### src/rtl/mux_nch_pkg.sv
// Shared constants and helpers for the N-channel registered mux.
// Mode encoding plus a constant-foldable clog2 used to size channel indices.
package mux_nch_pkg;

   localparam logic MODE_FIXED = 1'b0;
   localparam logic MODE_RR    = 1'b1;

   function automatic int clog2(input int value);
      int w;
      w = 0;
      for (int i = 0; i < 31; i++) begin
         if ((1 << i) < value) w = i + 1;
      end
      return w;
   endfunction

endpackage

### src/rtl/rr_pick.sv
// Wrapping first-set search: lowest requester at or above start, wrapping past CH-1 to 0.
// Latency: combinational. Backpressure: none, caller gates the grant.
// Outputs: one-hot grant, its binary index, and an any-grant flag.
module rr_pick #(
   parameter int CH = 4,
   parameter int SW = 2
) (
   input  logic [CH-1:0] req,
   input  logic [SW-1:0] start,
   output logic [CH-1:0] gnt,
   output logic [SW-1:0] idx,
   output logic          any
);

   always_comb begin
      int k;
      k   = 0;
      gnt = '0;
      idx = '0;
      any = 1'b0;
      for (int o = 0; o < CH; o++) begin
         k = int'(start) + o;
         if (k >= CH) k = k - CH;
         if (!any && req[k]) begin
            any    = 1'b1;
            gnt[k] = 1'b1;
            idx    = SW'(k);
         end
      end
   end

endmodule

### src/rtl/mux_nch_reg.sv
// CH-to-1 registered mux, fixed select or round-robin (round-robin only with MUX_NCH_RR_EN).
// Latency: 1 cycle from input transfer to out_valid; full throughput when out_ready stays high.
// Backpressure: while out_valid && !out_ready the word holds and every in_ready is low.
module mux_nch_reg
   import mux_nch_pkg::*;
#(
   parameter  int N  = 4,
   parameter  int CH = 4,
   localparam int SW = clog2(CH)
) (
   input  logic            clk,
   input  logic            rst_n,
   input  logic [CH*N-1:0] in_data,
   input  logic [CH-1:0]   in_valid,
   output logic [CH-1:0]   in_ready,
   input  logic [SW-1:0]   sel,
   input  logic            mode,
   output logic [N-1:0]    out_data,
   output logic            out_valid,
   input  logic            out_ready,
   output logic [SW-1:0]   out_ch
);

   logic          load;
   logic          rr_en;
   logic          pick_any;
   logic [CH-1:0] sel_mask;
   logic [CH-1:0] pick_req;
   logic [CH-1:0] pick_gnt;
   logic [SW-1:0] pick_start;
   logic [SW-1:0] pick_idx;
   logic [N-1:0]  pick_word;

   assign load = !out_valid || out_ready;

   // Out-of-range sel matches no bit, so nothing is granted.
   always_comb begin
      sel_mask = '0;
      for (int k = 0; k < CH; k++) begin
         sel_mask[k] = (int'(sel) == k);
      end
   end

`ifdef MUX_NCH_RR_EN
   logic [SW-1:0] last;

   assign rr_en      = (mode == MODE_RR);
   assign pick_start = !rr_en ? '0 :
                       (last == SW'(CH-1)) ? '0 : last + SW'(1);

   always_ff @(posedge clk) begin
      if (!rst_n) begin
         last <= SW'(CH-1);
      end else if (load && pick_any && rr_en) begin
         last <= pick_idx;
      end
   end
`else
   logic unused_mode;

   assign unused_mode = mode;
   assign rr_en       = 1'b0;
   assign pick_start  = '0;
`endif

   // Fixed mode reuses the picker with the request masked down to sel.
   assign pick_req = rr_en ? in_valid : (in_valid & sel_mask);

   rr_pick #(
      .CH (CH),
      .SW (SW)
   ) u_pick (
      .req   (pick_req),
      .start (pick_start),
      .gnt   (pick_gnt),
      .idx   (pick_idx),
      .any   (pick_any)
   );

   assign in_ready = (rst_n && load) ? pick_gnt : '0;

   always_comb begin
      pick_word = '0;
      for (int k = 0; k < CH; k++) begin
         if (pick_gnt[k]) pick_word = in_data[k*N +: N];
      end
   end

   always_ff @(posedge clk) begin
      if (!rst_n) begin
         out_valid <= 1'b0;
         out_data  <= '0;
         out_ch    <= '0;
      end else if (load) begin
         out_valid <= pick_any;
         if (pick_any) begin
            out_data <= pick_word;
            out_ch   <= pick_idx;
         end
      end
   end

endmodule

### config.mk
export PLATFORM = ihp-sg13g2
export DESIGN_NAME = mux_nch_reg
export DESIGN_NICKNAME = d
export VERILOG_FILES = /design/src/rtl/mux_nch_pkg.sv /design/src/rtl/rr_pick.sv /design/src/rtl/mux_nch_reg.sv
export SDC_FILE = /design/constraint.sdc
export NUM_CORES = 1
export LEC_CHECK = 0
export BUFFER_PORTS_ARGS = -buffer_cell sg13g2_buf_2
export CAP_MARGIN = 20
export CORE_AREA = 20 20 83 86
export DETAILED_ROUTE_END_ITERATION = 6
export DIE_AREA = 0 0 103 106
export SLEW_MARGIN = 20
export SYNTH_ARGS = -nofsm -noshare
export SYNTH_HDL_FRONTEND = slang
export SYNTH_SLANG_ARGS = --single-unit
### constraint.sdc
create_clock -name clk -period 0.8 [get_ports clk]
set_input_delay 0.04 -clock clk [delete_from_list [all_inputs] [get_ports clk]]
set_output_delay 0.04 -clock clk [all_outputs]
set_load 0.005 [all_outputs]
==> results of run 1 <==
flip-flops by register name, indices dropped and copies added (netlist names):
signal / flops
out_ch: 2
out_data: 4
out_valid: 1
power by group:
| part | internal, uW | switching, uW |
|---|---|---|
| sequential | 504 | 8.74 |
| clock | 77.8 | 83.1 |
| combinational | 128 | 101 |
| total | 710 | 193 |
cell families after synthesis:
| family | Yosys count | share of synthesized area |
|---|---|---|
| flip-flops | 7 | 0.347 |
| multiplexers | 4 | 0.0735 |
| buffers and inverters | 6 | 0.0625 |
| other | 1 | 0.00735 |
| AND/OR/NAND/NOR | 48 | 0.463 |
| AO/OA/AOI/OAI | 5 | 0.0460 |
what timing repair did:
action                                  CTS  global route
endpoints found under the setup margin    5            10
resized for setup                         2             8
gates cloned                              0             0
setup buffers                             4             1
pin swaps                                 5             4
Yosys cell counts:
master and count:
mux2_1 4, nand3b_1 4, buf_1 1, tiehi 1, nor3_1 2, nand2b_1 4
and4_1 2, o21ai_1 1, nand3_1 12, buf_4 1, nor2_1 5, nand4_1 8
nand2_1 5, buf_8 1, and2_1 1, dfrbpq_1 7, nor2b_1 5, a21oi_1 4
inv_1 3
metrics by stage:
step / hold slack [ns] / power, uW
final: 0.0626 / 904
after detailed placement: 0.227 / 732
after floorplan: 0.125 / 620
after global routing: 0.0563 / 944
after global placement: 0.220 / 727
after CTS: 0.0657 / 894
layer usage:
| layer | global-route usage | vias up | share of wire |
|---|---|---|---|
| Metal1 | - | 388 | - |
| Metal5 | 0 | - | 0 |
| Metal4 | 0 | 0 | 0.0028 |
| Metal2 | 0.0993 | 307 | 0.49 |
| Metal3 | 0.0708 | 4 | 0.51 |
worst register-to-register path, stage by stage, from the launching register on:
cell	delay [ns]
dfrbpq_2	0.19
nand2b_2	0.05
nand3b_1	0.11
and2_2	0.13
buf_8	0.08
nand2b_1	0.09
a21oi_1	0.07
area by class of cell:
cell class / instances / area share
clock inverter: 1 / 0.00346
timing repair buffer: 60 / 0.329
clock buffer: 3 / 0.0173
tie: 7 / 0.0323
inverter: 3 / 0.0104
sequential: 7 / 0.219
multi-input combinational: 57 / 0.388
worst paths after layout:
| check | depth (start not counted) | endpoint |
|---|---|---|
| max | 6 | out_data[1] |
| max reg2reg | 6 | out_data[1] |
| min | 3 | out_valid |
| min reg2reg | 2 | out_ch[0] |
==> impl_metrics.py, run 1 <==
metrics = {
    "routing": {
        "wl_metal4_microns": 9,
        "ant_nets": 0,
        "vias": 699,
        "vias_per_cell": 5.07,
        "wirelength_metal2_microns": 1550,
        "drc": 0,
        "wl_metal3_microns": 1600,
        "routed_wl_microns": 3170,
        "wl_per_cell_microns": 22.9,
        "dr.pass1.iters": 2,
        "drt_iter0_markers": 22,
    },
    "global_route": {
        "overflow": 0,
        "grt_pass1_vias": 769,
        "grt_max_degree": 9,
        "grt_pass1_wl_microns": 4940,
        "grt_use_total": 0.0415,
        "antenna_found_initial": 0,
    },
    "power_and_ir_drop": {
        "power_density_nw_per_um2": 575,
        "p_leak_uw": 0.139,
        "irDropWorstVdd_uv": 1320,
    },
    "sta": {
        "fin_tns_setup_ns": -0.136,
        "rsz0062_at_grt": "yes",
        "fmax_mhz": 1180,
        "tightestPinTransition_ns": 0.142,
        "drv_fanout": 0,
        "hold_violations": 0,
        "setup_viol": 4,
        "drv_slew": 0,
        "setup_ws_ns": -0.0446,
        "skew_ns": 0.00290,
        "post-route-min-period_ns": 0.845,
        "period_share": 1.06,
        "slew_headroom": 0.943,
    },
    "finish": {
        "area.growth.synth_to_final_pct": 59.2,
        "final_cell_mix": "buf_2, buf_1, nand3_1, nand4_1, tiehi",
        "multi_input_area_sq_um": 610,
        "fin_nets": 165,
        "diodes": 0,
        "fillers": 272,
        "finalInstanceArea_sq_um": 1570,
        "regArea_sq_um": 345,
        "drive_above_1_share": 0.355,
        "final_common_cell": "buf_2",
        "finalNonFillerCells": 138,
        "fin_util": 0.416,
    },
    "place": {
        "dp.cells": 131,
        "dp_hpwl_microns": 2740,
        "dp_slack_ns": -0.0823,
        "gp_congestion": 0.594,
        "place_area_sq_um": 1480,
        "port_buffers": 35,
    },
    "floorplan": {
        "die_x_microns": 103,
        "rows": 16,
        "tapCellCount": 0,
        "start_util": 0.262,
        "ios": 37,
        "die_area_sq_um": 10900,
        "fp.dieH_microns": 106,
        "coreArea_sq_um": 3770,
    },
    "synthesis": {
        "synth.top_cell.area_share": 0.347,
        "syn_area_sq_um": 987,
        "ys_seq_area_frac": 0.347,
        "ys_types": 19,
        "synthesis.instances": 71,
        "synth_top_area_cell": "dfrbpq_1",
        "yosysWarnings": 1,
        "ys_ff_latch": 7,
        "synth.area.top_cells": "dfrbpq_1, nand3_1, nand4_1, mux2_1, nand3b_1",
        "avgSynthCellArea_sq_um": 13.9,
    },
    "status": {
        "violations": "negative setup slack",
        "status": "complete, but fails checks",
    },
    "flow_run": {
        "maxCapViolCount": 0,
    },
    "clock_tree": {
        "holdBufCountCts": 0,
        "clockBufferDepth": 2,
        "cts_tree": "built",
        "clk_latency_ns": 0.15,
        "cts.sinks": 7,
        "h-tree-depth": 1,
        "clkTransAtPathRegs_ns": 0.05,
        "clock-root-buffer": "buf_2",
        "cts_made_buffers": 3,
    },
    "critical_path": {
        "critical_path_buf_inv_count": 1,
        "path_cells": "nand2b_2 > nand3b_1 > and2_2 > buf_8 > nand2b_1 > a21oi_1",
        "cp_slowest_cell": "dfrbpq_2",
        "critPathArrivalTime_ns": 0.87,
        "reg2reg_from": "out_valid",
        "cp-startpoint": "out_valid",
        "crit_family": "simple AND/OR/NAND/NOR gates",
        "slowest_delay_ns": 0.19,
        "worstSetupEndpointType": "register",
        "crit_fanout": 8,
        "regToRegSetupSlack_ns": -0.04,
        "crit_type": "reg2reg",
        "worstPathRequired_ns": 0.83,
        "startpoint_type": "register",
    },
    "min_path": {
        "hp-class": "in2reg",
        "worstHoldStart": "rst_n",
    },
}
Note: power is estimated with default switching activity, not from simulation.
==> run 2, diff against run 1 <==
--- a/config.mk
+++ b/config.mk
@@ -12,2 +12,3 @@
 export DIE_AREA = 0 0 103 106
+export SKIP_CTS_REPAIR_TIMING = 1
 export SLEW_MARGIN = 20
--- a/constraint.sdc
+++ b/constraint.sdc
@@ -3,2 +3,2 @@
 set_output_delay 0.04 -clock clk [all_outputs]
-set_load 0.005 [all_outputs]
+set_load 0.05 [all_outputs]
==> impl_metrics.py, run 2 (synthesis results as in run 1) <==
metrics = {
    "status": {
        "status": "complete, but fails checks",
        "violations": "negative setup slack",
    },
    "critical_path": {
        "startpoint_type": "register",
        "worstSetupEndpointType": "register",
        "critical_path_buf_inv_count": 1,
        "critPathArrivalTime_ns": 0.87,
        "path_cells": "nand2b_2 > nand3b_1 > and2_1 > buf_2 > nor2b_1 > nor3_1",
        "cp_slowest_cell": "dfrbpq_2",
        "crit_type": "reg2reg",
        "worstPathRequired_ns": 0.82,
        "crit_fanout": 5,
        "slowest_delay_ns": 0.19,
        "crit_family": "simple AND/OR/NAND/NOR gates",
    },
    "finish": {
        "final_cell_mix": "buf_2, nand3_1, buf_1, nand4_1, tiehi",
        "largest_reg_flops": 4,
        "diodes": 0,
        "fin_nets": 157,
        "final_common_cell": "buf_2",
        "drive_above_1_share": 0.392,
        "fillers": 271,
        "largest-register": "out_data",
        "fin_util": 0.413,
        "area.growth.synth_to_final_pct": 58.1,
        "largestRegisters": "out_data (4), out_ch (2), out_valid (1)",
    },
    "sta": {
        "post-route-min-period_ns": 0.846,
        "hold_violations": 0,
        "setup_ws_ns": -0.0460,
        "fin_tns_setup_ns": -0.150,
        "slew_headroom": 0.915,
        "rsz0062_at_grt": "yes",
        "setup_viol": 5,
        "tightestPinTransition_ns": 0.212,
        "skew_ns": 0.00386,
        "period_share": 1.06,
        "drv_slew": 0,
        "fmax_mhz": 1180,
        "drv_fanout": 0,
    },
    "global_route": {
        "grt_max_degree": 8,
        "grt_pass1_vias": 732,
        "antenna_found_initial": 0,
        "grt_use_total": 0.0388,
        "grt_pass1_wl_microns": 4590,
        "overflow": 0,
    },
    "floorplan": {
        "die_x_microns": 103,
        "rows": 16,
        "ios": 37,
        "coreArea_sq_um": 3770,
        "tapCellCount": 0,
        "fp.dieH_microns": 106,
        "die_area_sq_um": 10900,
        "start_util": 0.262,
    },
    "power_and_ir_drop": {
        "p_leak_uw": 0.143,
        "switching_share": 0.252,
        "p_int_uw": 704,
        "combinationalPowerShare": 0.284,
        "irDropWorstVdd_uv": 1220,
        "power_density_nw_per_um2": 604,
        "netSwitchingPower_uw": 238,
        "power.share.clock": 0.172,
        "p_total_uw": 942,
        "power_frac_seq": 0.544,
    },
    "routing": {
        "drc": 0,
        "wl_per_cell_microns": 23.6,
        "vias": 667,
        "dr.pass1.iters": 4,
        "vias_per_cell": 5.13,
        "routed_wl_microns": 3070,
        "ant_nets": 0,
        "wl_metal3_microns": 1450,
        "wirelength_metal2_microns": 1610,
        "drt_iter0_markers": 36,
        "wl_metal4_microns": 15,
    },
    "clock_tree": {
        "clkTransAtPathRegs_ns": 0.05,
        "h-tree-depth": 1,
        "cts.sinks": 7,
        "clockBufferDepth": 2,
        "clock-root-buffer": "buf_2",
        "cts_made_buffers": 3,
        "clk_latency_ns": 0.15,
        "cts_tree": "built",
    },
    "place": {
        "dp_hpwl_microns": 2750,
        "port_buffers": 35,
        "gp_congestion": 0.574,
    },
    "flow_run": {
        "maxCapViolCount": 0,
    },
    "min_path": {
        "hp-class": "in2reg",
    },
}
-- run 2: power by group through the flow --
stage / registers (uW) / clock network (uW) / logic [uW]
after floorplan: 558 / 0 / 112
after global placement: 518 / 0 / 248
after detailed placement: 519 / 0 / 253
after CTS: 512 / 164 / 253
after global routing: 513 / 180 / 288
final: 512 / 162 / 268
-- run 2: path summary, 6_finish.rpt --
| check | startpoint | to | slack (ns) | cells after the start |
|---|---|---|---|---|
| min | rst_n | out_valid | 0.07 | 3 |
| min reg2reg | out_data[0] | out_data[0] | 0.31 | 2 |
| max | out_valid | out_data[0] | -0.05 | 6 |
| max reg2reg | out_valid | out_data[0] | -0.05 | 6 |
-- run 2: stage by stage --
stage,std cells,hold slack (ns),worst slack (ns),instance area [sq um]
6_report,130,0.0701,-0.0460,1560
5_1_grt,130,0.0702,-0.101,1560
4_1_cts,130,0.0646,-0.107,1470
3_5_place_dp,126,0.228,-0.101,1440
3_3_place_gp,126,0.220,-0.0362,1440
2_1_floorplan,77,0.125,-0.105,1040
-- run 2: cell type report --
type,count,area [sq um],area share
tie,7,50.8,0.0326
multi-input combinational,57,608,0.390
sequential,7,345,0.221
timing repair buffer,52,508,0.326
clock inverter,1,5.44,0.00349
clock buffer,3,27.2,0.0174
inverter,3,16.3,0.0105
-- run 2: worst register-to-register path, delay by kind of cell (launching register included) --
kind,cells,stage delay (ns)
simple gates,5,0.43
flops,1,0.19
buf+inv,1,0.10
-- run 2: metal layers --
metal,track usage,share of wire
Metal3,0.0652,0.47
Metal4,0,0.0049
Metal5,0,0
Metal2,0.0943,0.52
==> run 3, diff against run 2 <==
--- a/config.mk
+++ b/config.mk
@@ -16,2 +16,3 @@
 export SYNTH_HDL_FRONTEND = slang
+export SYNTH_HIERARCHICAL = 1
 export SYNTH_SLANG_ARGS = --single-unit
--- a/constraint.sdc
+++ b/constraint.sdc
@@ -3,2 +3,2 @@
 set_output_delay 0.04 -clock clk [all_outputs]
-set_load 0.05 [all_outputs]
+set_load 0.005 [all_outputs]
==> impl_metrics.py, run 3 <==
metrics = {
    "routing": {
        "dr.pass1.iters": 4,
        "wl_per_cell_microns": 19.9,
        "routed_wl_microns": 3470,
        "vias": 881,
        "ant_nets": 0,
        "drc": 0,
        "drt_iter0_markers": 54,
        "vias_per_cell": 5.06,
    },
    "sta": {
        "period_share": 1.12,
        "skew_ns": 0.00264,
        "post-route-min-period_ns": 0.894,
        "fin_hold_ws_ns": 0.0976,
        "setup_ws_ns": -0.0938,
        "tightestPinTransition_ns": 0.177,
        "slew_headroom": 0.930,
        "drv_fanout": 0,
        "fmax_mhz": 1120,
        "setup_viol": 8,
        "rsz0062_at_grt": "yes",
        "drv_slew": 0,
        "hold_violations": 0,
    },
    "power_and_ir_drop": {
        "switching_share": 0.226,
        "irDropWorstVdd_uv": 6490,
        "combinationalPowerShare": 0.292,
        "power.share.clock": 0.163,
        "netSwitchingPower_uw": 216,
        "p_leak_uw": 0.124,
        "power_density_nw_per_um2": 487,
        "p_int_uw": 737,
        "power_frac_seq": 0.544,
    },
    "critical_path": {
        "cpMostUsedCell": "a21oi_2",
        "worstReg2RegEnd": "out_data[0]",
        "startpoint_type": "input port",
        "cp_slowest_cell": "and3_2",
        "reg2reg_from": "out_valid",
        "crit_type": "in2reg",
        "slowest_delay_ns": 0.15,
        "crit_family": "compound AO/OA/AOI/OAI gates",
        "worstPathRequired_ns": 0.83,
        "rr_worst_depth": 5,
        "critPathArrivalTime_ns": 0.92,
        "crit_fanout": 7,
        "worstSetupEndpointType": "register",
        "regToRegSetupSlack_ns": 0.08,
        "critical_path_buf_inv_count": 3,
        "path_cells": "buf_16 > inv_8 > and3_2 > a21oi_2 > o21ai_1 > a21oi_2 > buf_2 > a21oi_2 > a22oi_1 > a21oi_1",
    },
    "floorplan": {
        "ios": 37,
        "die_area_sq_um": 10900,
        "tapCellCount": 0,
        "fp.dieH_microns": 106,
        "rows": 16,
        "start_util": 0.317,
        "coreArea_sq_um": 3770,
        "die_x_microns": 103,
    },
    "place": {
        "port_buffers": 35,
        "place_area_sq_um": 1730,
        "gp_congestion": 0.574,
        "dp_hpwl_microns": 2810,
    },
    "finish": {
        "fillers": 241,
        "multi_input_area_sq_um": 755,
        "largest_reg_flops": 4,
        "largest-register": "out_data",
        "final_cell_mix": "buf_2, buf_1, o21ai_1, a21oi_2",
        "largestRegisters": "out_data (4), out_ch (2), out_valid (1)",
        "finalInstanceArea_sq_um": 1960,
        "regArea_sq_um": 343,
        "diodes": 0,
        "fin_nets": 201,
        "drive_above_1_share": 0.362,
        "area.growth.synth_to_final_pct": 63.6,
        "final_common_cell": "buf_2",
    },
    "synthesis": {
        "ys_seq_area_frac": 0.287,
        "yosysWarnings": 4,
        "syn_area_sq_um": 1200,
        "ys_types": 22,
        "synth_top_area_cell": "dfrbpq_1",
        "ys_ff_latch": 7,
        "synth_commonest_cells": "a21oi_1, o21ai_1, inv_1, and2_1, dfrbpq_1",
        "synthesis.instances": 95,
        "post-synth-top-count-cell": "a21oi_1",
        "synth-main-ff-cell": "dfrbpq_1",
        "synth.top_cell.area_share": 0.287,
        "avgSynthCellArea_sq_um": 12.6,
        "synth.area.top_cells": "dfrbpq_1, a21oi_1, o21ai_1, and2_1, inv_1",
    },
    "global_route": {
        "grt_max_degree": 11,
        "grtUsagemetal2": 0.117,
        "metal3_usage": 0.0625,
        "grt_pass1_wl_microns": 5170,
        "overflow": 0,
        "use_metal4": 0,
        "grt_pass1_vias": 850,
        "grt.busiest_layer": "Metal2",
        "grt_use_total": 0.0429,
        "antenna_found_initial": 0,
    },
    "clock_tree": {
        "cts_made_buffers": 3,
        "clkTransAtPathRegs_ns": 0.05,
        "cts.sinks": 7,
        "cts_tree": "built",
        "clock-root-buffer": "buf_2",
        "clockBufferDepth": 2,
        "h-tree-depth": 1,
        "clk_latency_ns": 0.15,
    },
    "min_path": {
        "worstHoldStart": "rst_n",
        "hp-class": "in2reg",
        "holdPathEnd": "out_ch[1]",
        "hold_path_depth": 2,
    },
    "status": {
        "violations": "negative setup slack",
        "status": "complete, but fails checks",
    },
    "flow_run": {
        "maxCapViolCount": 0,
    },
}
-- run 3: cell count changes after synthesis, sizes merged, moves of 4 or more --
cell / previous run / this run
and3: 0 / 4
nand3: 12 / 1
and2: 1 / 9
a22oi: 0 / 5
nand3b: 4 / 0
nand4: 8 / 0
o21ai: 1 / 15
inv: 3 / 11
a21oi: 4 / 17
-- run 3: worst max path at each step --
| stage | from | end | slack (ns) | depth (start not counted) |
|---|---|---|---|---|
| after floorplan | sel[0] | out_data[1] | -0.06 | 9 |
| after global placement | sel[0] | out_data[3] | -0.26 | 11 |
| after detailed placement | sel[0] | out_data[3] | -0.26 | 9 |
| after CTS | sel[0] | in_ready[3] | -0.12 | 9 |
| after global routing | sel[1] | out_data[3] | -0.17 | 10 |
| final | sel[1] | out_data[3] | -0.09 | 10 |
-- run 3: cell families after synthesis --
family | share of synthesized area
compound gates | 0.312
flops | 0.287
simple gates | 0.243
other cells | 0.0121
mux | 0.0304
buf+inv | 0.115
-- run 3: final cells by class --
type | count | area share
tie cells | 14 | 0.0519
flip-flops and latches | 7 | 0.175
repair buffers | 66 | 0.325
inverters | 11 | 0.0455
clock inverters | 1 | 0.00278
multi-input cells | 72 | 0.386
clock buffers | 3 | 0.0139
-- run 3: per-layer routing --
metal / vias up / wire length [microns]
Metal2: 380 / 1960
Metal3: 24 / 1410
Metal5: - / 0
Metal1: 477 / -
Metal4: 0 / 92
-- run 3: power by group through the flow --
| stage | clock [uW] | sequential (uW) | combinational, uW |
|---|---|---|---|
| CTS | 162 | 520 | 241 |
| global placement | 0 | 525 | 235 |
| global route | 177 | 521 | 308 |
| floorplan | 0 | 524 | 140 |
| detailed placement | 0 | 526 | 240 |
| finish | 156 | 519 | 279 |
-- run 3: per-stage QoR --
| step | total power [uW] | TNS [ns] | setup slack [ns] | util | cells |
|---|---|---|---|---|---|
| floorplan | 664 | -0.305 | -0.0637 | - | 107 |
| global placement | 759 | -1.68 | -0.258 | 0.459 | 159 |
| detailed placement | 766 | -1.78 | -0.264 | 0.459 | 159 |
| CTS | 922 | -0.777 | -0.123 | 0.467 | 163 |
| global route | 1010 | -1.02 | -0.167 | 0.518 | 174 |
| finish | 953 | -0.466 | -0.0938 | 0.518 | 174 |
